==> src/rtl/zone_pkg.sv <==
// Shared definitions for the zone stages: state encoding, zone-ID width
// derivation and a single-bit-set test used to flag the last beat of a mask.
package zone_pkg;

    localparam int ZONE_MAX_W = 256;

    typedef enum logic {
        ST_EMPTY = 1'b0,
        ST_BUSY  = 1'b1
    } zone_state_t;

    // clog2 with a floor of 1 so a two-zone (or single-zone) build still has an ID bit.
    function automatic int zone_id_width(input int n);
        return (n <= 2) ? 1 : $clog2(n);
    endfunction

    function automatic logic popcount_is_one(input logic [ZONE_MAX_W-1:0] v);
        return (v != '0) && ((v & (v - ZONE_MAX_W'(1))) == '0);
    endfunction

endpackage

==> src/rtl/zone_mask_serializer_ffs_encoder.sv <==
// Lowest-set-bit index encoder with an any-set flag; shared by the zone stages.
module ffs_encoder #(
    parameter int WIDTH = 16,
    parameter int IDX_W = zone_pkg::zone_id_width(WIDTH)
) (
    input  logic [WIDTH-1:0] vec_i,
    output logic [IDX_W-1:0] idx_o,
    output logic             any_o
);

    // Scanning downward lets the lowest set bit win the last assignment.
    always_comb begin
        idx_o = '0;
        for (int i = WIDTH - 1; i >= 0; i--) begin
            if (vec_i[i]) begin
                idx_o = IDX_W'(i);
            end
        end
    end

    assign any_o = |vec_i;

endmodule

==> src/rtl/zone_mask_serializer.sv <==
// Serializes a zone mask into one zone-ID beat per set bit, lowest first,
// refilling on the last beat without a bubble and counting all-zero masks.
`ifndef CFG_ZONE_NUM
`define CFG_ZONE_NUM 16
`endif
`ifndef CFG_LIB_VEC_NUM
`define CFG_LIB_VEC_NUM 64
`endif

module zone_mask_serializer
    import zone_pkg::*;
#(
    parameter int ZONE_NUM   = `CFG_ZONE_NUM,
    parameter int ZONE_ID_W  = zone_id_width(ZONE_NUM),
    parameter int TAG_W      = $clog2(`CFG_LIB_VEC_NUM),
    parameter int DROP_CNT_W = 16
) (
    input  logic                  clk,
    input  logic                  rst_n,
    input  logic [ZONE_NUM-1:0]   zone_mask,
    input  logic [TAG_W-1:0]      mask_tag,
    input  logic                  mask_valid,
    output logic                  mask_ready,
    output logic [ZONE_ID_W-1:0]  zone_id,
    output logic [TAG_W-1:0]      zone_tag,
    output logic                  zone_last,
    output logic                  zone_valid,
    input  logic                  zone_ready,
    output logic [DROP_CNT_W-1:0] drop_cnt
);

    zone_state_t           state_q, state_d;
    logic [ZONE_NUM-1:0]   pend_q, pend_d;
    logic [TAG_W-1:0]      tag_q, tag_d;
    logic [DROP_CNT_W-1:0] drop_q, drop_d;

    logic [ZONE_ID_W-1:0]  ffs_idx;
    logic                  pend_any;
    logic                  pend_last;
    logic                  busy;
    logic                  beat;
    logic                  accept;

    ffs_encoder #(
        .WIDTH (ZONE_NUM),
        .IDX_W (ZONE_ID_W)
    ) u_ffs (
        .vec_i (pend_q),
        .idx_o (ffs_idx),
        .any_o (pend_any)
    );

    assign busy      = (state_q == ST_BUSY);
    assign pend_last = popcount_is_one(ZONE_MAX_W'(pend_q));
    assign beat      = busy && zone_ready;

    // Refill is allowed on the cycle the final beat of the current mask leaves.
    assign mask_ready = !busy || (beat && pend_last);
    assign accept     = mask_valid && mask_ready;

    assign zone_valid = busy;
    assign zone_id    = pend_any ? ffs_idx : '0;
    assign zone_last  = busy && pend_last;
    assign zone_tag   = tag_q;
    assign drop_cnt   = drop_q;

    always_comb begin
        state_d = state_q;
        pend_d  = pend_q;
        tag_d   = tag_q;
        drop_d  = drop_q;

        if (beat) begin
            pend_d = pend_q & (pend_q - ZONE_NUM'(1));
            if (pend_last) begin
                state_d = ST_EMPTY;
            end
        end

        if (accept) begin
            if (zone_mask != '0) begin
                pend_d  = zone_mask;
                tag_d   = mask_tag;
                state_d = ST_BUSY;
            end else begin
                pend_d  = '0;
                state_d = ST_EMPTY;
                if (drop_q != '1) begin
                    drop_d = drop_q + DROP_CNT_W'(1);
                end
            end
        end
    end

    always_ff @(posedge clk or negedge rst_n) begin
        if (!rst_n) begin
            state_q <= ST_EMPTY;
            pend_q  <= '0;
            tag_q   <= '0;
            drop_q  <= '0;
        end else begin
            state_q <= state_d;
            pend_q  <= pend_d;
            tag_q   <= tag_d;
            drop_q  <= drop_d;
        end
    end

endmodule

==> config.mk <==
export PLATFORM = asap7
export DESIGN_NAME = zone_mask_serializer
export DESIGN_NICKNAME = d
export VERILOG_FILES = /design/src/rtl/zone_pkg.sv /design/src/rtl/zone_mask_serializer_ffs_encoder.sv /design/src/rtl/zone_mask_serializer.sv
export SDC_FILE = /design/constraint.sdc
export NUM_CORES = 1
export LEC_CHECK = 0
export CORE_MARGIN = 1.5
export CORE_UTILIZATION = 61
export CORNER = BC
export DETAILED_ROUTE_END_ITERATION = 16
export DONT_BUFFER_PORTS = 1
export PLACE_DENSITY = 0.75
export SETUP_SLACK_MARGIN = 20.0
export SYNTH_ARGS = -nofsm -noshare
export SYNTH_HDL_FRONTEND = slang
export SYNTH_SLANG_ARGS = --single-unit
==> constraint.sdc <==
# times in ps, capacitances in fF
create_clock -name clk -period 615 [get_ports clk]
set_input_delay 92.25 -clock clk [delete_from_list [all_inputs] [get_ports clk]]
set_output_delay 92.25 -clock clk [all_outputs]
set_load 2 [all_outputs]
==> reports/results.txt, run 1 <==
Yosys warns: 1
Slew @ Worst Pin: 124 ps
Worst Clk Skew: 3.66 ps
CP max FO: 11
Gr usage total: 7.28%
Peak Freq: 2.70 GHz
Final worst path period need: 371 ps
M3 Resource Use GR: 13.8%
Synth cell types: 36
Die Height: 10.6 um
Gr ovfl total: 0
CTS tree: done
Post-CTS Setup Bufs: 0
Kind of critical path: reg -> out
Setup crit start kind: flip-flop
Dominant synthesized flop cell: DFFASRHQNx1
Peak supply drop: 2.44 mV
Worst Path Arrival: 278 ps
Layout area overhead: 6.78%
RSZ-0062 raised after global routing: false
Post-DRT Antenna Nets: 0
Sum Neg Setup Slack: 0 ps
Post-cts repair resize count: 0
Clock Tree Buf Depth: 2
First-pass GRT wire length: 1050 um
Core area: 55.5 um^2
Initial Util: 64.3%
Rel. slew slack: 61.3%
Finished Cell Area: 38.1 um^2
Port bufs: 0
Fraction of registers with async set/reset: 100%
M2 Usage GRT: 15.2%
M4 usage: 3.80%
Vias/cell: 7.14
Worst endpoint required time: 523 ps
Worst-Skew Late Latency: 40 ps
Number of global-route vias before repair: 2160
Class of the worst hold path: in -> async
Inserted Clock Buffers: 5
Root Driver: BUFx2
Leak: 19.8 nW
Dpl hpwl: 508 um
Final net count: 317
Status: finished clean
Routability cong.: 0.551
Drt pass-1 iters: 4
Final setup vio count: 0
Routed Wire Length: 668 um
Final Max Tran Viols: 0
Synth Register Bits: 39
Mean Syn Cell Area: 0.136 um^2
Die X: 10.6 um
Cell Pwr Density: 10900 nW/um^2
Initial DRC Count: 43
Worst-path clk slew: 29 ps
Final Hold Fails: 0
Ant diodes: 0
Site Rows: 27
CTS Hold Buffers Added: 0
Vias: 2470
Synthesized area: 35.7 um^2
DP Area: 37.4 um^2
# IOs: 55
Crit. End Element: output port
H-tree depth: 2
Synthesized instance count: 262
Sequential area share after synthesis: 41.4%
Largest net degree at the start of global routing: 40
Tcrit/Tclk final: 60.3%
Clock sinks: 39
Routed wire length per instance: 1.93 um
DRC viols: 0
Max_cap viols: 0
Die area: 113 um^2
Share of cells above drive strength 1: 20.2%
Most frequent cells in the layout: 39 x DFFASRHQNx1, 39 x TIEHIx1, 37 x INVx1
GRT Max-Usage Layer: M2
## area by class of cell
cell class	count	area [um^2]
Multi-Input combinational cell	168	17.7
Fill cell	319	17.4
Sequential cell	39	14.8
Tie cell	39	1.71
Inverter	38	1.68
Tap cell	54	1.57
Clock buffer	6	0.539
Clock inverter	2	0.175
## worst max-delay path: stages, from the launching register on
cell	delay [ps]
DFFASRHQNx1	64
AND4x1	50
AND5x2	38
MAJx2	19
AND4x1	27
AND3x1	20
OR2x2	18
## routing by layer
layer  vias up  routed length, um
M2        1345                224
M4          40                 89
M3         196                312
M6           0                  0
M1         889                  -
M7           -                  0
M5           0                 42
## final timing paths
kind	cells after the start	end	slack (ps)	from
setup / recovery	6	mask_ready	244	pend_q[2]
hold / removal	0	drop_cnt[9]	30	rst_n
setup reg to reg	8	drop_cnt[11]	247	pend_q[2]
hold reg to reg	1	drop_cnt[4]	42	drop_cnt[4]
max in group asynchronous	0	pend_q[5]	568	rst_n
min in group clk	1	drop_cnt[4]	42	drop_cnt[4]
## state kept, by name, indices dropped and copies added (netlist names)
signal and count:
zone_valid 1, drop_cnt 16, zone_tag 6, pend_q 16
## synth_stat cells (2+ instances only)
library cell,count,area (um^2)
AO21x1,35,3.06
OR5x1,2,0.233
OAI21x1,7,0.816
AND4x2,5,0.583
OA211x2,5,0.583
AO22x1,3,0.394
AND2x2,12,1.05
BUFx2,7,0.510
XNOR2x2,4,0.642
AND4x1,7,0.714
OR3x1,2,0.175
BUFx4f,2,0.233
INVx1,37,1.62
OA21x2,10,1.02
AND3x1,17,1.49
BUFx6f,3,0.437
DFFASRHQNx1,39,14.8
NAND2x1,12,1.05
BUFx3,4,0.350
NOR2x1,13,1.14
OR2x2,3,0.262
XNOR2x1,8,1.40
MAJx2,2,0.262
AOI21x1,5,0.583
AND3x2,3,0.306
OR4x2,2,0.233
OR4x1,4,0.408
## power by group
part | internal, W | leakage (nW) | total (W) | switching [W]
Sequential | 0.000112 | 4.57 | 0.000143 | 0.0000306
Combinational | 0.000113 | 14.7 | 0.000217 | 0.000104
Clock | 0.0000207 | 0.500 | 0.0000550 | 0.0000343
## cell families after synthesis
kind of cell	share of synthesized area, %
compound gates	19.9
xor+xnor	5.72
other cells	0.123
fa+ha+maj	0.735
simple gates	23.1
buf+inv	8.99
flops	41.4
## metrics by stage
step	setup slack, ps	utilization [%]	power [W]	hold slack [ps]	instances
after floorplan	316	-	0.000356	40.1	300
after global placement	261	67.4	0.000361	41.4	338
after detailed placement	257	67.4	0.000362	42.2	338
after CTS	246	68.7	0.000415	29.4	346
after global routing	238	68.7	0.000429	26.3	346
final	244	68.7	0.000415	29.7	346
(Power assumes the default switching activity.)
==> inputs of run 2 (changes only) <==
Settings changed: CORE_UTILIZATION 61 to 57, PLACE_DENSITY 0.75 to 0.74.
Clock period 615 ps to 325 ps, I/O delays scaled along.
==> reports/results.txt, run 2 (same netlist as run 1, synthesis figures left out) <==
Status: finished clean
Worst-Skew Late Latency: 39 ps (about the same)
Register area: 14.8 um^2 (unchanged)
Final worst path period need: 301 ps
Slew @ Worst Pin: 124 ps (+0.381 ps)
Routability cong.: 0.542 (-1.6%)
Net Sw Frac: 39.0% (-1.7 points)
# IOs: 55 (unchanged)
Site Rows: 28 (+3.7%)
Initial Util: 59.9% (-4.4 points)
Hold path cells: 1
Die area: 119 um^2 (+5.0%)
Bufs and invs on worst path: 0 (unchanged)
CP peak stage delay: 57 ps (-6 ps)
Delay-heaviest family, CP: simple AND/OR/NAND/NOR gates
Peak supply drop: 4.50 mV (+84%)
Max_cap viols: 0 (unchanged)
Cell Pwr Density: 21100 nW/um^2 (+94%)
Worst endpoint required time: 276 ps (-247 ps)
CP Depth: 6 (unchanged)
Worst Clk Skew: 4.28 ps (+0.621 ps)
Root Driver: BUFx2
Drt pass-1 iters: 4 (unchanged)
Routed wire length per instance: 1.91 um (-1.1%)
Inserted Clock Buffers: 5 (unchanged)
First-pass GRT wire length: 1090 um (+3.7%)
Clock Tree Buf Depth: 2 (unchanged)
Layout area overhead: 12.5%
Psw: 0.000331 W (+96%)
Ant diodes: 0 (unchanged)
Worst-path clk slew: 27 ps (-2 ps)
Sum Neg Setup Slack: 0 ps (unchanged)
Post-DRT Antenna Nets: 0 (unchanged)
Gr ovfl total: 0 (unchanged)
Class of the worst hold path: in -> reg
Port bufs: 0 (unchanged)
FF-to-FF path depth: 8 (unchanged)
Tcrit/Tclk final: 92.5%
Kind of critical path: reg -> out
Rel. slew slack: 61.2% (-0.12 points)
Vias: 2513 (+1.7%)
Clock sinks: 39 (unchanged)
Dpl hpwl: 511 um (+0.59%)
CP max FO: 5 (-6)
Most frequent cells in the layout: 39 x DFFASRHQNx1, 39 x TIEHIx1, 37 x INVx1
Routed Wire Length: 701 um (+4.9%)
Clock power share: 13.4% (about the same)
Leak: 22.8 nW (+15%)
Setup crit start kind: flip-flop
Final net count: 337 (+6.3%)
Logic gate share of total power: 56.4% (+4.1 points)
Crit. End Element: output port
Vias/cell: 6.85 (-4.1%)
Peak Freq: 3.33 GHz
Final Hold Fails: 0 (unchanged)
Core area: 59.6 um^2 (+7.4%)
H-tree depth: 2 (unchanged)
RSZ-0062 raised after global routing: false
Post-layout worst setup margin: 24.3 ps (-220 ps)
Gr usage total: 6.90% (-0.38 points)
Largest net degree at the start of global routing: 40 (unchanged)
Multi-input gate area in the final layout: 17.7 um^2 (about the same)
Final Max Tran Viols: 0 (unchanged)
P_int: 0.000517 W (+110%)
Worst slack at placement: 25.9 ps (-232 ps)
Crit-path cells: AND4x1 > AND5x2 > MAJx2 > AND4x1 > AND3x1 > OR2x2
Die X: 10.9 um (+2.5%)
Share of cells above drive strength 1: 25.4% (+5.2 points)
Fillers: 332 (+4.1%)
Slowest stage cell, crit path: DFFASRHQNx1
Reg power frac: 30.2% (-4.2 points)
Die Height: 10.9 um (+2.5%)
Initial DRC Count: 56 (+30%)
Number of global-route vias before repair: 2214 (+2.5%)
Final setup vio count: 0 (unchanged)
Worst Path Arrival: 252 ps (-26 ps)
DRC viols: 0 (unchanged)
CTS tree: done
Top cell by count, worst path: AND4x1
==> run 2: routing by layer <==
layer	share of wire, %	wire length, um	GRT usage (%)	vias up
M5	4.0	28	2.06	0
M6	0	0	0	0
M3	47	330	13.0	171
M4	13	93	3.52	35
M2	35	248	15.2	1381
M1	-	-	-	926
M7	0	0	0	-
==> run 2: power groups by stage <==
stage	Combinational, W	Sequential [W]	Clock (W)
CTS	0.000449	0.000257	0.000114
global route	0.000498	0.000259	0.000119
global placement	0.000424	0.000266	0
detailed placement	0.000427	0.000267	0
floorplan	0.000426	0.000247	0
finish	0.000478	0.000256	0.000114
==> run 2: path summary, 6_finish.rpt <==
path	start	to	slack, ps
setup / recovery	pend_q[10]	mask_ready	24
hold / removal	zone_mask[12]	pend_q[12]	7
setup reg to reg	drop_cnt[0]	drop_cnt[5]	26
hold reg to reg	drop_cnt[4]	drop_cnt[4]	42
max in group asynchronous	rst_n	pend_q[5]	269
min in group asynchronous	rst_n	zone_tag[0]	30
==> run 2: area by class of cell <==
class / count / area share, %
multi-input combinational: 168 / 44.0
inverter: 38 / 4.18
tap: 56 / 4.07
sequential: 39 / 36.8
tie: 39 / 4.25
timing repair buffer: 20 / 4.76
clock buffer: 7 / 1.92
==> run 2: repair_timing <==
action | in CTS | in global routing
setup buffers | 5 | 8
resized for setup | 1 | 0
endpoints found under the hold margin | 39 | 0
hold buffers | 1 | 0
pin swaps | 0 | 1
setup endpoints to repair | 1 | 7
==> run 2: through the flow <==
| stage | hold WS, ps | cell area [um^2] | power (W) | utilization, % | instances |
|---|---|---|---|---|---|
| 6_report | 7.12 | 40.2 | 0.000848 | 67.4 | 367 |
| 2_1_floorplan | 31.8 | 37.4 | 0.000673 | - | 300 |
| 3_3_place_gp | 32.7 | 38.0 | 0.000690 | 63.8 | 346 |
| 3_5_place_dp | 32.9 | 38.0 | 0.000695 | 63.8 | 346 |
| 4_1_cts | 7.98 | 39.4 | 0.000821 | 66.1 | 359 |
| 5_1_grt | 5.78 | 40.2 | 0.000876 | 67.4 | 367 |
==> inputs of run 3 (changes only) <==
Settings changed: CORE_UTILIZATION 57 to 43, PLACE_DENSITY 0.74 to 0.58.
==> reports/results.txt, run 3 (same netlist as run 1, synthesis figures left out) <==
M3 wire length: 338 um (+2.4%)
Site Rows: 33 (+18%)
Sum Neg Setup Slack: 0 ps (unchanged)
Class of the worst hold path: in -> reg
Final setup vio count: 0 (unchanged)
Cell Pwr Density: 20900 nW/um^2 (-1.2%)
Hold path endpoint: pend_q[12]
M4 WL: 61 um (-34%)
Gr usage total: 5.83% (-1.1 points)
Routed Wire Length: 715 um (+2.0%)
Layout area overhead: 14.2%
Peak supply drop: 4.61 mV (+2.7%)
Slew @ Worst Pin: 136 ps (+12.1 ps)
Max_cap viols: 0 (unchanged)
Hold_ws: 7.32 ps (+0.194 ps)
Wire length on M2: 268 um (+8.1%)
First-pass GRT wire length: 1120 um (+2.9%)
Worst-path clk slew: 27 ps (about the same)
Initial Util: 44.2% (-16 points)
Routability cong.: 0.506 (-6.6%)
Gr ovfl total: 0 (unchanged)
Number of global-route vias before repair: 2244 (+1.4%)
Tot Pwr: 0.000850 W (+0.33%)
Worst-Skew Late Latency: 40 ps (about the same)
Clock Tree Buf Depth: 2 (unchanged)
Status: finished clean
Vias: 2433 (-3.2%)
Drt pass-1 iters: 2 (-2)
Most frequent cells in the layout: 39 x DFFASRHQNx1, 39 x TIEHIx1, 37 x INVx1
Kind of critical path: reg -> out
H-tree depth: 2 (unchanged)
Inserted Clock Buffers: 5 (unchanged)
Final Hold Fails: 0 (unchanged)
# IOs: 55 (unchanged)
Hold path cells: 1 (unchanged)
CTS tree: done
Setup crit start kind: flip-flop
Core area: 80.8 um^2 (+36%)
Worst endpoint required time: 276 ps (about the same)
R2R Setup Slk: 28 ps (+2 ps)
Final net count: 340 (+0.89%)
Worst R2R Start: pend_q[6]
Ant diodes: 0 (unchanged)
Root Driver: BUFx2
Initial DRC Count: 106 (+89%)
Crit. End Element: output port
Worst Clk Skew: 4.09 ps (-0.192 ps)
Tcrit/Tclk final: 91.8% (-0.69 points)
Min-Delay Startpoint: zone_mask[12]
Vias/cell: 6.40 (-6.5%)
Clock sinks: 39 (unchanged)
FF-to-FF path depth: 9 (+1)
Peak Freq: 3.35 GHz (+0.75%)
DRC viols: 0 (unchanged)
Worst Path Arrival: 250 ps (-2 ps)
Port bufs: 0 (unchanged)
Final Max Tran Viols: 0 (unchanged)
Dpl hpwl: 525 um (+2.7%)
Final worst path period need: 298 ps (-2.23 ps)
Rel. slew slack: 57.4% (-3.8 points)
Share of cells above drive strength 1: 26.1% (+0.71 points)
Leak: 23.2 nW (+1.7%)
Die X: 12.1 um (+11%)
RSZ-0062 raised after global routing: true
Largest net degree at the start of global routing: 40 (unchanged)
Die Height: 12.1 um (+11%)
Reg-to-reg endpoint: zone_tag[5]
Die area: 147 um^2 (+23%)
Crit. Startpoint: pend_q[6]
Routed wire length per instance: 1.88 um (-1.5%)
Post-DRT Antenna Nets: 0 (unchanged)
CP max FO: 8 (+3)
run 3: what timing repair did:
item | 4_1_cts | 5_1_grt
resized for setup | 1 | 1
hold endpoints to repair | 39 | 0
endpoints found under the setup margin | 1 | 11
setup buffers | 6 | 10
hold buffers | 1 | 0
pin swaps | 0 | 2
run 3: final cells by class:
type / instances / area, um^2
well taps: 66 / 1.92
repair buffers: 23 / 2.23
fillers: 452 / 40.1
tie cells: 39 / 1.71
flip-flops and latches: 39 / 14.8
clock buffers: 7 / 0.773
inverters: 38 / 1.68
multi-input cells: 168 / 17.7
run 3: worst max-delay path, stage by stage (launching register included):
cell and delay (ps):
DFFASRHQNx1 62, OA211x2 38, OA211x2 22, OA211x2 22
OA211x2 30, AND3x1 14, OR2x2 20
run 3: power by group:
part           switching [W]  internal [W]  total (W)
Clock              0.0000594     0.0000554   0.000115
Combinational       0.000226      0.000254   0.000480
Sequential         0.0000428      0.000212   0.000255
Total               0.000329      0.000522   0.000850
run 3: how the worst max path moves through the flow:
stage | endpoint | slack [ps]
4_1_cts | mask_ready | 20
2_1_floorplan | drop_cnt[1] | 39
6_report | mask_ready | 27
3_5_place_dp | drop_cnt[5] | 27
5_1_grt | mask_ready | 19
3_3_place_gp | drop_cnt[10] | 29
run 3: routing by layer:
layer	global-route usage [%]	vias to the layer above	share of wire [%]
M6	0	0	0
M3	11.3	104	47
M2	12.3	1353	37
M5	2.38	0	6.4
M1	-	935	-
M4	2.58	41	8.5
M7	0	-	0
run 3: stage by stage:
step | cells | util [%] | cell area [um^2] | setup WS [ps]
floorplan | 300 | - | 37.4 | 38.6
global placement | 356 | 47.4 | 38.3 | 29.2
CTS | 370 | 49.2 | 39.8 | 20.2
detailed placement | 356 | 47.4 | 38.3 | 26.8
finish | 380 | 50.4 | 40.8 | 26.5
global route | 380 | 50.4 | 40.8 | 18.8
